==> src/rtl/axi_rd_arbiter.sv <==
// Two-requester AXI read arbiter: instruction fetch (s0) and data (s1) share one
// memory read port, one burst at a time, round-robin on contention.
module axi_rd_arbiter #(
  parameter int ADDR_W = 40,
  parameter int DATA_W = 64,
  parameter int ID_W   = 4
) (
  input  logic              clock,
  input  logic              reset,
  // requester 0 (instruction fetch)
  input  logic              s0_arvalid,
  output logic              s0_arready,
  input  logic [ADDR_W-1:0] s0_araddr,
  input  logic [7:0]        s0_arlen,
  input  logic [2:0]        s0_arsize,
  input  logic [1:0]        s0_arburst,
  input  logic [ID_W-1:0]   s0_arid,
  output logic              s0_rvalid,
  input  logic              s0_rready,
  output logic [DATA_W-1:0] s0_rdata,
  output logic [1:0]        s0_rresp,
  output logic              s0_rlast,
  output logic [ID_W-1:0]   s0_rid,
  // requester 1 (data)
  input  logic              s1_arvalid,
  output logic              s1_arready,
  input  logic [ADDR_W-1:0] s1_araddr,
  input  logic [7:0]        s1_arlen,
  input  logic [2:0]        s1_arsize,
  input  logic [1:0]        s1_arburst,
  input  logic [ID_W-1:0]   s1_arid,
  output logic              s1_rvalid,
  input  logic              s1_rready,
  output logic [DATA_W-1:0] s1_rdata,
  output logic [1:0]        s1_rresp,
  output logic              s1_rlast,
  output logic [ID_W-1:0]   s1_rid,
  // shared memory port
  output logic              m_arvalid,
  input  logic              m_arready,
  output logic [ADDR_W-1:0] m_araddr,
  output logic [7:0]        m_arlen,
  output logic [2:0]        m_arsize,
  output logic [1:0]        m_arburst,
  output logic [ID_W-1:0]   m_arid,
  input  logic              m_rvalid,
  output logic              m_rready,
  input  logic [DATA_W-1:0] m_rdata,
  input  logic [1:0]        m_rresp,
  input  logic              m_rlast,
  input  logic [ID_W-1:0]   m_rid,
  output logic              busy
);

  typedef enum logic [1:0] {IDLE, ADDR, DATA} state_t;

  state_t            state_q, state_d;
  logic              last_grant_q, last_grant_d;
  logic              grant_q, grant_d;
  logic [ADDR_W-1:0] ar_addr_q, ar_addr_d;
  logic [7:0]        ar_len_q, ar_len_d;
  logic [2:0]        ar_size_q, ar_size_d;
  logic [1:0]        ar_burst_q, ar_burst_d;
  logic [ID_W-1:0]   ar_id_q, ar_id_d;
  logic              busy_q, busy_d;
  logic              m_arvalid_q, m_arvalid_d;

  logic pick;
  logic grant_take;
  logic sel_rready;

  // Round-robin pick: on contention favour the requester not served last; a lone requester always wins.
  always_comb begin
    if (s0_arvalid && s1_arvalid) begin
      pick = ~last_grant_q;
    end else begin
      pick = s1_arvalid;
    end
    grant_take = (state_q == IDLE) && (s0_arvalid || s1_arvalid) && !reset;
    s0_arready = grant_take && !pick;
    s1_arready = grant_take && pick;
  end

  // Next-state logic: latch the winner's AR payload, issue it, then stream R beats until rlast.
  always_comb begin
    state_d      = state_q;
    last_grant_d = last_grant_q;
    grant_d      = grant_q;
    ar_addr_d    = ar_addr_q;
    ar_len_d     = ar_len_q;
    ar_size_d    = ar_size_q;
    ar_burst_d   = ar_burst_q;
    ar_id_d      = ar_id_q;
    case (state_q)
      IDLE: begin
        if (grant_take) begin
          grant_d    = pick;
          ar_addr_d  = pick ? s1_araddr  : s0_araddr;
          ar_len_d   = pick ? s1_arlen   : s0_arlen;
          ar_size_d  = pick ? s1_arsize  : s0_arsize;
          ar_burst_d = pick ? s1_arburst : s0_arburst;
          ar_id_d    = pick ? s1_arid    : s0_arid;
          state_d    = ADDR;
        end
      end
      ADDR: begin
        if (m_arready) begin
          state_d = DATA;
        end
      end
      DATA: begin
        if (m_rvalid && m_rready && m_rlast) begin
          state_d      = IDLE;
          last_grant_d = grant_q;
        end
      end
      default: state_d = IDLE;
    endcase
    busy_d      = (state_d != IDLE);
    m_arvalid_d = (state_d == ADDR);
  end

  // State, grant history, latched AR payload and registered status outputs.
  always_ff @(posedge clock or posedge reset) begin
    if (reset) begin
      state_q      <= IDLE;
      last_grant_q <= 1'b1;
      grant_q      <= 1'b0;
      ar_addr_q    <= '0;
      ar_len_q     <= '0;
      ar_size_q    <= '0;
      ar_burst_q   <= '0;
      ar_id_q      <= '0;
      busy_q       <= 1'b0;
      m_arvalid_q  <= 1'b0;
    end else begin
      state_q      <= state_d;
      last_grant_q <= last_grant_d;
      grant_q      <= grant_d;
      ar_addr_q    <= ar_addr_d;
      ar_len_q     <= ar_len_d;
      ar_size_q    <= ar_size_d;
      ar_burst_q   <= ar_burst_d;
      ar_id_q      <= ar_id_d;
      busy_q       <= busy_d;
      m_arvalid_q  <= m_arvalid_d;
    end
  end

  // R channel steering: only the granted requester sees rvalid and drives m_rready, and only in DATA.
  always_comb begin
    sel_rready = grant_q ? s1_rready : s0_rready;
    m_rready   = (state_q == DATA) && sel_rready;
    s0_rvalid  = (state_q == DATA) && !grant_q && m_rvalid;
    s1_rvalid  = (state_q == DATA) && grant_q && m_rvalid;
    s0_rdata   = m_rdata;
    s0_rresp   = m_rresp;
    s0_rlast   = m_rlast;
    s0_rid     = m_rid;
    s1_rdata   = m_rdata;
    s1_rresp   = m_rresp;
    s1_rlast   = m_rlast;
    s1_rid     = m_rid;
  end

  assign busy      = busy_q;
  assign m_arvalid = m_arvalid_q;
  assign m_araddr  = ar_addr_q;
  assign m_arlen   = ar_len_q;
  assign m_arsize  = ar_size_q;
  assign m_arburst = ar_burst_q;
  assign m_arid    = ar_id_q;

endmodule

==> config.mk <==
export PLATFORM = ihp-sg13g2
export DESIGN_NAME = axi_rd_arbiter
export DESIGN_NICKNAME = d
export VERILOG_FILES = /design/src/rtl/axi_rd_arbiter.sv
export SDC_FILE = /design/constraint.sdc
export NUM_CORES = 1
export LEC_CHECK = 0
export BUFFER_PORTS_ARGS = -buffer_cell sg13g2_buf_2
export CAP_MARGIN = 20
export CORE_ASPECT_RATIO = 2
export CORE_MARGIN = 25
export CORE_UTILIZATION = 41
export DETAILED_ROUTE_END_ITERATION = 6
export GPL_TIMING_DRIVEN = 0
export PLACE_DENSITY = 0.83
export SLEW_MARGIN = 10
export SYNTH_ARGS = -nofsm -noshare
export SYNTH_HDL_FRONTEND = slang
export SYNTH_SLANG_ARGS = --single-unit
==> constraint.sdc <==
create_clock -name clock -period 2.3 [get_ports clock]
set_input_delay 0.69 -clock clock [delete_from_list [all_inputs] [get_ports clock]]
set_output_delay 0.69 -clock clock [all_outputs]
set_load 0.05 [all_outputs]
==> results of run 1 <==
metal layers:
metal   vias to the layer above  part of all wire (%)
Metal3                      210                    49
Metal4                        0                   4.9
Metal2                     2380                    46
Metal5                        -                     0
Metal1                     2596                     -
worst min path at each step:
stage | end | slack (ns)
after floorplan | state_q[0]$_DFF_PP0_ | 0.30
after global placement | m_arid[1]$_DFFE_PP0P_ | 0.30
after detailed placement | m_arid[1]$_DFFE_PP0P_ | 0.30
after CTS | m_araddr[1]$_DFFE_PP0P_ | 0.31
after global routing | m_araddr[1]$_DFFE_PP0P_ | 0.32
final | m_arid[1]$_DFFE_PP0P_ | 0.31
where the power goes:
part / internal, mW / total (mW) / switching [mW]
Clock: 1.04 / 1.44 / 0.395
Combinational: 0.895 / 2.78 / 1.88
Sequential: 2.15 / 2.32 / 0.173
synthesized netlist by cell type (all sizes together):
master	instances
a22oi	1
a21oi	1
nand3	59
buf	196
or3	2
nor2	4
dfrbpq	62
a21o	1
or2	1
o21ai	59
mux2	2
and2	2
nor3	1
nand2	2
nand4	114
nor2b	2
and3	2
nand2b	2
inv	3
stage by stage:
stage / power [mW] / instances
global route: 6.81 / 922
detailed placement: 5.07 / 902
floorplan: 4.11 / 516
finish: 6.54 / 922
CTS: 6.55 / 922
global placement: 4.94 / 842
logic make-up after synthesis:
family          after synthesis
simple gates                191
compound gates               62
flops                        62
mux                           2
buf+inv                     199
sequential cells by signal (all words and copies together), names as in the netlist:
register and count:
busy 1, grant_q 1, last_grant_q 1, m_araddr 40, m_arburst 2, m_arid 4
m_arlen 8, m_arsize 3, state_q 2
worst register-to-register path: cells and delay by family (launching register included):
family	cells	stage delay (ns)
buf+inv	6	0.81
simple gates	2	0.27
flops	1	0.18
compound gates	1	0.14
cell type report:
| cell class | count | area share, % |
|---|---|---|
| sequential | 62 | 26.3 |
| inverter | 3 | 0.141 |
| buffer | 196 | 14.7 |
| multi-input combinational | 255 | 22.1 |
| timing repair buffer | 387 | 30.2 |
| clock buffer | 17 | 6.49 |
| clock inverter | 2 | 0.0942 |
repair_timing:
| action | 4_1_cts | 5_1_grt |
|---|---|---|
| hold buffers | 0 | 0 |
| setup endpoints to repair | 2 | 1 |
| pin swaps | 1 | 2 |
| setup buffers | 1 | 0 |
| gates resized for setup | 13 | 4 |
==> flow_summary_export.csv, run 1 <==
group,metric,value,unit
sta,setup_viol,0,
clock_network,htreeDepth,4,
min_path,min_from,"m_arid[1]$_DFFE_PP0P_",
floorplanning,core_area,17300,sq um
status,violations,"fanout limit",
floorplanning,initial_core_util,42.1,%
floorplanning,die_w,144,um
logic_synthesis,synth_cell_type_count,24,
sta,setup_tns,0,ns
logic_synthesis,synth_area_leaders,"dfrbpq_1 42%, nand4_1 17%, buf_1 16%",
floorplanning,die_h,239,um
worst_setup_path,slowest_stage,"and3_1",
detailed_routing,ant_nets,0,
final_layout,seq_area,3040,sq um
clock_network,cts_tree,"done",
min_path,hold_depth,2,
worst_setup_path,r2r_cells,9,
logic_synthesis,synth_xor_area_share,0,%
power,pwr_density_cell,566,nW/um^2
sta,fin_ws,0.0454,ns
sta,max_slew_margin,89.6,%
clock_network,ctsRootBufferMaster,"buf_8",
worst_setup_path,cp-end-kind,"output pin",
floorplanning,dieArea,34400,sq um
final_layout,multi_input_area,2560,sq um
worst_setup_path,start_kind,"primary input",
grt,antenna_found_initial,0,
worst_setup_path,r2r_start,"state_q[0]$_DFF_PP0_",
sta,holdWs,0.307,ns
grt,grtUsagemetal3,21.4,%
final_layout,nets,1115,
logic_synthesis,yosys-mux-area-fraction,0.498,%
final_layout,syn_to_final_growth,58.4,%
min_path,hp-class,"reg2reg",
floorplanning,ios,399,
worst_setup_path,crit_path_max_fanout,8,
sta,finalCritPeriodShare,98.0,%
logic_synthesis,synth_area,7290,sq um
worst_setup_path,startpoint,"reset",
logic_synthesis,syn-num-nets,709,
logic_synthesis,synth_compound_area_share,7.79,%
final_layout,final_cell_mix,"346 x buf_2, 216 x buf_1, 114 x nand4_1",
detailed_routing,metal2_length,15300,um
worst_setup_path,cp.required,1.61,ns
grt,use_metal2,31.0,%
final_layout,drive_gt1_share,41.9,%
detailed_routing,dr.pass1.iters,5,
worst_setup_path,cp_data_arrival_time,1.56,ns
worst_setup_path,critical_path_depth,9,
final_layout,layout.cells.most_common,"buf_2",
placed_design,numPortBuffers,326,
grt,grt_pass1_wl,46700,um
logic_synthesis,synthCells,516,
sta,drv_fanout,1,
detailed_routing,drt_iter0_drc,412,
worst_setup_path,r2r-end,"m_araddr[27]$_DFFE_PP0P_",
sta,fmax,444,MHz
floorplanning,rows,49,
worst_setup_path,crit_path_end,"s1_arready",
worst_setup_path,crit_chain,"buf_2, nor3_2, buf_8, buf_8, buf_16, buf_8, buf_4, and3_1, buf_8",
logic_synthesis,seq_area_frac_synth,41.7,%
sta,rsz0062_at_grt,"false",
logic_synthesis,synth_comb_area_leader,"simple AND/OR/NAND/NOR gates",
worst_setup_path,cpMostUsedCell,"buf_8",
placed_design,gp_congestion,0.758,
final_layout,nFillCells,925,
detailed_routing,drcViolationCount,0,
sta,fin_worst_skew,0.00479,ns
grt,grt_use_total,12.9,%
detailed_routing,wl_metal3,16500,um
logic_synthesis,synth.avg_cell_area,14.1,sq um
sta,hold_violations,0,
grt,grt_pass1_vias,5432,
clock_network,cts_sinks,62,
logic_synthesis,yosys.area_share.simple,26.8,%
worst_setup_path,critical_path_buf_inv_count,7,
power,ir_worst_vdd,15.8,mV
detailed_routing,wl_per_cell,36.3,um
clock_network,cts_buffers,17,
status,outcome,"finished, violations left",
worst_setup_path,max_stage_delay,0.15,ns
worst_setup_path,criticalPathCategory,"in2out",
logic_synthesis,ys_seq_elements,62,
detailed_routing,dr_wl_metal4,1640,um
logic_synthesis,synth.top_cell.area_share,41.7,%
grt,grt_start_max_net_pins,17,
sta,maxSlewViolCount,0,
grt,top_usage_layer,"Metal2",
grt,grt_use_metal4,0.210,%
sta,worst_pin_slew,0.261,ns
placed_design,dp_slack,-0.392,ns
detailed_routing,drt_wl_total,33500,um
detailed_routing,vias,5186,
floorplanning,nWellTaps,0,
logic_synthesis,yosys_warnings,1,
clock_network,clk_latency,0.29,ns
logic_synthesis,yosys.area.top_type,"dfrbpq_1",
worst_setup_path,rrSetupSlack,0.78,ns
sta,min_period,2.25,ns
final_layout,final_cell_area,11600,sq um
power,p_leak,454,nW
job,maxCapViolCount,0,
grt,grt-ovfl-total,0,
final_layout,antennaDiodeCount,0,
worst_setup_path,cp_top_family,"buffers and inverters",
final_layout,fin_util,66.6,%
placed_design,dp.final_hpwl,29400,um
placed_design,dpl-instance-area,10700,sq um
detailed_routing,avgViaCountPerCell,5.62,
clock_network,clock_path_buffers,2,
clock_network,clkTransAtPathRegs,0.03,ns
Power figures use the tool's default switching activity.
==> run 2: changes to the inputs <==
==> constraint.sdc (replaced) <==
create_clock -name clock -period 2.3 [get_ports clock]
set_input_delay 0.46 -clock clock [delete_from_list [all_inputs] [get_ports clock]]
set_output_delay 0.46 -clock clock [all_outputs]
set_load 0.05 [all_outputs]
==> run 2 against run 1 <==
Compared with the run above: the flow still finishes with violations (fanout limit); die area stayed put; non-clock buffer count is 1 lower; hold slack hardly changed; highest routed layer is now Metal5; design area is 0.88% lower; critical path depth stayed put; power is 0.76% lower; wire length is 0.44% lower; clock-buffer cell count stayed put; combinational power is 2% lower; sequential power hardly changed; fmax is 3.3% higher.
==> flow_summary_export.csv, run 2 (synthesis results as in run 1) <==
group,metric,value,unit
clock_network,post-cts-setup-buffer-count,0,
clock_network,htreeDepth,4,
placed_design,dp.final_hpwl,29400,um
sta,hold_violations,0,
job,maxCapViolCount,0,
final_layout,antennaDiodeCount,0,
power,ir_worst_vdd,5.40,mV
final_layout,seq_area,3040,sq um
final_layout,drive_gt1_share,41.4,%
sta,maxSlewViolCount,0,
sta,fmax,458,MHz
clock_network,clkTransAtPathRegs,0.03,ns
sta,min_period,2.18,ns
detailed_routing,ant_nets,0,
final_layout,largest_reg_flops,40,
floorplanning,dieArea,34400,sq um
sta,worst_pin_slew,0.264,ns
placed_design,numPortBuffers,326,
worst_setup_path,r2r_cells,9,
status,outcome,"finished, violations left",
final_layout,final_cell_mix,"346 x buf_2, 220 x buf_1, 114 x nand4_1",
worst_setup_path,cp.required,1.84,ns
clock_network,cts_tree,"done",
status,violations,"fanout limit",
worst_setup_path,r2r-end,"m_araddr[35]$_DFFE_PP0P_",
grt,grt-ovfl-total,0,
sta,holdWs,0.306,ns
clock_network,holdBufCountCts,0,
floorplanning,die_h,239,um
clock_network,cts_buffers,17,
power,pwr_density_cell,567,nW/um^2
grt,use_metal2,30.9,%
floorplanning,ios,399,
worst_setup_path,cp_data_arrival_time,1.72,ns
detailed_routing,wl_per_cell,36.2,um
final_layout,multi_input_area,2560,sq um
worst_setup_path,criticalPathCategory,"reg2out",
worst_setup_path,startpoint,"state_q[0]$_DFF_PP0_",
clock_network,clk_latency,0.29,ns
sta,setup_viol,0,
sta,setup_tns,0,ns
sta,max_slew_margin,89.5,%
sta,drv_fanout,1,
detailed_routing,drcViolationCount,0,
worst_setup_path,start_kind,"flip-flop",
grt,grt_use_total,12.9,%
final_layout,layout.cells.most_common,"buf_2",
grt,grt_pass1_wl,46500,um
worst_setup_path,cp-end-kind,"output pin",
worst_setup_path,crit_path_end,"s1_arready",
floorplanning,rows,49,
worst_setup_path,rrSetupSlack,0.77,ns
floorplanning,core_area,17300,sq um
min_path,hp-class,"reg2reg",
worst_setup_path,r2r_start,"state_q[0]$_DFF_PP0_",
clock_network,ctsRootBufferMaster,"buf_8",
final_layout,nFillCells,931,
floorplanning,die_w,144,um
detailed_routing,drt_wl_total,33300,um
worst_setup_path,crit_path_max_fanout,8,
detailed_routing,drt_iter0_drc,387,
final_layout,nets,1114,
grt,grtUsagemetal3,21.4,%
grt,grt_pass1_vias,5427,
detailed_routing,vias,5175,
final_layout,syn_to_final_growth,57.1,%
detailed_routing,dr.pass1.iters,5,
clock_network,clock_path_buffers,2,
floorplanning,nWellTaps,0,
grt,grt_start_max_net_pins,17,
power,p_leak,457,nW
clock_network,cts_sinks,62,
grt,antenna_found_initial,0,
sta,fin_worst_skew,0.00480,ns
floorplanning,initial_core_util,42.1,%
grt,grt_use_metal4,0.223,%
sta,rsz0062_at_grt,"false",
detailed_routing,avgViaCountPerCell,5.62,
placed_design,gp_congestion,0.758,
grt,top_usage_layer,"Metal2",
sta,finalCritPeriodShare,94.9,%
[run 2: layer usage]
metal	routed length, um	up-vias
Metal4	1390	4
Metal2	15400	2391
Metal1	-	2595
Metal5	18	-
Metal3	16500	185
[run 2: how the worst min path moves through the flow]
stage,start,endpoint,depth (start not counted)
4_1_cts,m_araddr[1]$_DFFE_PP0P_,m_araddr[1]$_DFFE_PP0P_,2
3_5_place_dp,m_arid[1]$_DFFE_PP0P_,m_arid[1]$_DFFE_PP0P_,2
5_1_grt,m_araddr[1]$_DFFE_PP0P_,m_araddr[1]$_DFFE_PP0P_,2
3_3_place_gp,m_arid[1]$_DFFE_PP0P_,m_arid[1]$_DFFE_PP0P_,2
6_report,m_arid[1]$_DFFE_PP0P_,m_arid[1]$_DFFE_PP0P_,2
2_1_floorplan,state_q[1]$_DFF_PP0_,state_q[0]$_DFF_PP0_,1
[run 2: metrics by stage]
step | instance area [sq um] | setup WS (ns) | power (mW) | utilization, % | std cells
2_1_floorplan | 7290 | 0.545 | 4.11 | - | 516
3_5_place_dp | 10700 | 0.0683 | 5.07 | 61.6 | 902
3_3_place_gp | 10200 | -0.00662 | 4.94 | 59.1 | 842
5_1_grt | 11500 | 0.0229 | 6.75 | 66.1 | 921
6_report | 11500 | 0.117 | 6.49 | 66.1 | 921
4_1_cts | 11400 | 0.0733 | 6.52 | 66.0 | 921
[run 2: layout make-up]
class / count / area share [%]
flip-flops and latches: 62 / 26.5
clock buffers: 17 / 6.54
plain buffers: 196 / 14.7
clock inverters: 2 / 0.0951
inverters: 3 / 0.143
repair buffers: 386 / 29.6
multi-input cells: 255 / 22.3
[run 2: power breakdown]
part	total [mW]	internal, mW	switching [mW]
Sequential	2.33	2.15	0.175
Combinational	2.73	0.852	1.88
Clock	1.44	1.04	0.395
[run 2: critical path: stages (launching register included)]
cell and delay, ns:
dfrbpq_1 0.18, buf_1 0.14, nor3_2 0.13, buf_4 0.15
buf_8 0.08, buf_2 0.16, buf_8 0.12, buf_1 0.16
and3_1 0.16, buf_2 0.15
[run 2: what timing repair did]
| item | 4_1_cts | 5_1_grt |
|---|---|---|
| hold endpoints to repair | 0 | 0 |
| cloned | 0 | 0 |
| setup endpoints to repair | 1 | 1 |
| resized for setup | 1 | 1 |
==> run 3: changes to the inputs <==
==> constraint.sdc (replaced) <==
create_clock -name clock -period 2.3 [get_ports clock]
set_input_delay 0.115 -clock clock [delete_from_list [all_inputs] [get_ports clock]]
set_output_delay 0.115 -clock clock [all_outputs]
set_load 0.05 [all_outputs]
==> run 3 against run 2 <==
Compared with the run above: global-route usage is essentially flat; the run still ends with fanout limit unresolved; critical endpoint unchanged; critical path depth is the same; wire length grew 0.18%.
==> flow_summary_export.csv, run 3 (synthesis results as in run 1) <==
group,metric,value,unit
sta,drv_fanout,1,
detailed_routing,dr.pass1.iters,5,
worst_setup_path,slowest_stage,"buf_1",
clock_network,ctsRootBufferMaster,"buf_8",
power,pwr_density_cell,567,nW/um^2
status,outcome,"finished, violations left",
sta,setup_tns,0,ns
floorplanning,ios,399,
worst_setup_path,critical_path_buf_inv_count,7,
detailed_routing,avgViaCountPerCell,5.64,
power,sequentialPowerShare,35.8,%
detailed_routing,metal2_length,15500,um
worst_setup_path,cp-end-kind,"output pin",
clock_network,cts_tree,"done",
detailed_routing,dr_wl_metal4,1340,um
power,internal-power,4.04,mW
min_path,hp-class,"in2reg",
clock_network,clk_latency,0.29,ns
worst_setup_path,max_stage_delay,0.26,ns
power,p_leak,456,nW
worst_setup_path,cp_data_arrival_time,1.89,ns
floorplanning,die_w,144,um
power,ir_worst_vdd,5.40,mV
final_layout,layout.cells.most_common,"buf_2",
floorplanning,dieArea,34400,sq um
floorplanning,nWellTaps,0,
power,power_frac_clock,22.1,%
grt,grt_pass1_wl,46500,um
worst_setup_path,crit_path_max_fanout,8,
sta,maxSlewViolCount,0,
sta,hold_violations,0,
sta,rsz0062_at_grt,"false",
floorplanning,die_h,239,um
clock_network,clkTransAtPathRegs,0.03,ns
placed_design,numPortBuffers,326,
sta,fin_worst_skew,0.00482,ns
placed_design,dp.final_hpwl,29400,um
detailed_routing,drcViolationCount,0,
power,sw_frac_of_total,37.7,%
grt,grt_use_total,12.9,%
worst_setup_path,crit_chain,"buf_1, nor3_2, buf_2, buf_8, buf_1, buf_8, buf_1, and3_1, buf_2",
sta,fmax,500,MHz
detailed_routing,drt_iter0_drc,403,
clock_network,clock_path_buffers,2,
clock_network,cts_buffers,17,
floorplanning,rows,49,
power,p_total,6.49,mW
sta,worst_pin_slew,0.313,ns
final_layout,largest_reg_flops,40,
sta,finalCritPeriodShare,87.0,%
detailed_routing,drt_wl_total,33400,um
status,violations,"fanout limit",
placed_design,gp_congestion,0.758,
detailed_routing,vias,5197,
job,maxCapViolCount,0,
final_layout,antennaDiodeCount,0,
sta,min_period,2.00,ns
clock_network,htreeDepth,4,
final_layout,nets,1115,
detailed_routing,ant_nets,0,
sta,max_slew_margin,87.5,%
grt,grt_pass1_vias,5430,
power,p_sw,2.45,mW
worst_setup_path,cpMostUsedCell,"buf_1",
detailed_routing,wl_per_cell,36.2,um
final_layout,final_cell_mix,"346 x buf_2, 221 x buf_1, 114 x nand4_1",
grt,antenna_found_initial,0,
worst_setup_path,cp_top_family,"buffers and inverters",
clock_network,cts_sinks,62,
detailed_routing,wl_metal3,16500,um
worst_setup_path,criticalPathCategory,"reg2out",
grt,grt-ovfl-total,0,
grt,grt_start_max_net_pins,17,
clock_network,cts_resized,0,
power,combPwrFrac,42.1,%
floorplanning,core_area,17300,sq um
worst_setup_path,cp.required,2.18,ns
worst_setup_path,start_kind,"flip-flop",
floorplanning,initial_core_util,42.1,%
final_layout,syn_to_final_growth,57.2,%
sta,setup_viol,0,
final_layout,drive_gt1_share,41.2,%
[run 3: cell count changes in the layout (fill, tap and decap cells not counted)]
cell / change
buf_1: +1
buf_4: -1
dlygate4sd3_1: +1
[run 3: worst register-to-register path: cells and delay by family (launching register included)]
kind	cells	stage delay, ns
flops	1	0.18
simple gates	3	0.41
buf+inv	6	0.98
[run 3: path summary, 6_finish.rpt]
check,cells after the start,endpoint,slack (ns),startpoint
min in group asynchronous,4,m_arid[3]$_DFFE_PP0P_,0.40,reset
worst max-delay path,9,s1_arready,0.30,state_q[0]$_DFF_PP0_
worst max register to register,9,m_araddr[35]$_DFFE_PP0P_,0.60,state_q[0]$_DFF_PP0_
max in group asynchronous,6,m_araddr[26]$_DFFE_PP0P_,1.32,reset
worst min-delay path,3,m_araddr[32]$_DFFE_PP0P_,0.02,s1_araddr[32]
worst min register to register,2,m_arid[1]$_DFFE_PP0P_,0.31,m_arid[1]$_DFFE_PP0P_
[run 3: layout make-up]
| class | count | area, sq um |
|---|---|---|
| fillers | 932 | 5880 |
| repair buffers | 387 | 3410 |
| flip-flops and latches | 62 | 3040 |
| multi-input cells | 255 | 2560 |
| plain buffers | 196 | 1680 |
| clock buffers | 17 | 749 |
| inverters | 3 | 16.3 |
| clock inverters | 2 | 10.9 |
[run 3: what timing repair did]
item | CTS | global route
hold endpoints to repair | 1 | 0
hold buffers | 1 | 0
setup buffers | 0 | 0
[run 3: per-layer routing]
layer / vias to the layer above / share of wire (%) / track usage [%]
Metal3: 189 / 49 / 21.4
Metal1: 2597 / - / -
Metal5: - / 0.030 / 0
Metal2: 2409 / 47 / 30.9
Metal4: 2 / 4.0 / 0.223
[run 3: metrics by stage]
stage / utilization [%] / std cells / worst slack (ns) / hold slack, ns / instance area (sq um)
final: 66.1 / 922 / 0.298 / 0.0215 / 11500
after global routing: 66.1 / 922 / 0.195 / 0.00705 / 11500
after CTS: 66.1 / 922 / 0.287 / 0.00196 / 11500
after detailed placement: 61.6 / 902 / 0.601 / 0.303 / 10700
after global placement: 59.1 / 842 / 0.338 / 0.296 / 10200
after floorplan: - / 516 / 0.890 / 0.221 / 7290
[run 3: power by group through the flow]
stage	combinational, mW	sequential, mW	clock [mW]
after floorplan	1.03	3.08	0
after global placement	2.61	2.33	0
after detailed placement	2.73	2.34	0
after CTS	2.74	2.33	1.45
after global routing	2.90	2.36	1.50
final	2.73	2.33	1.44
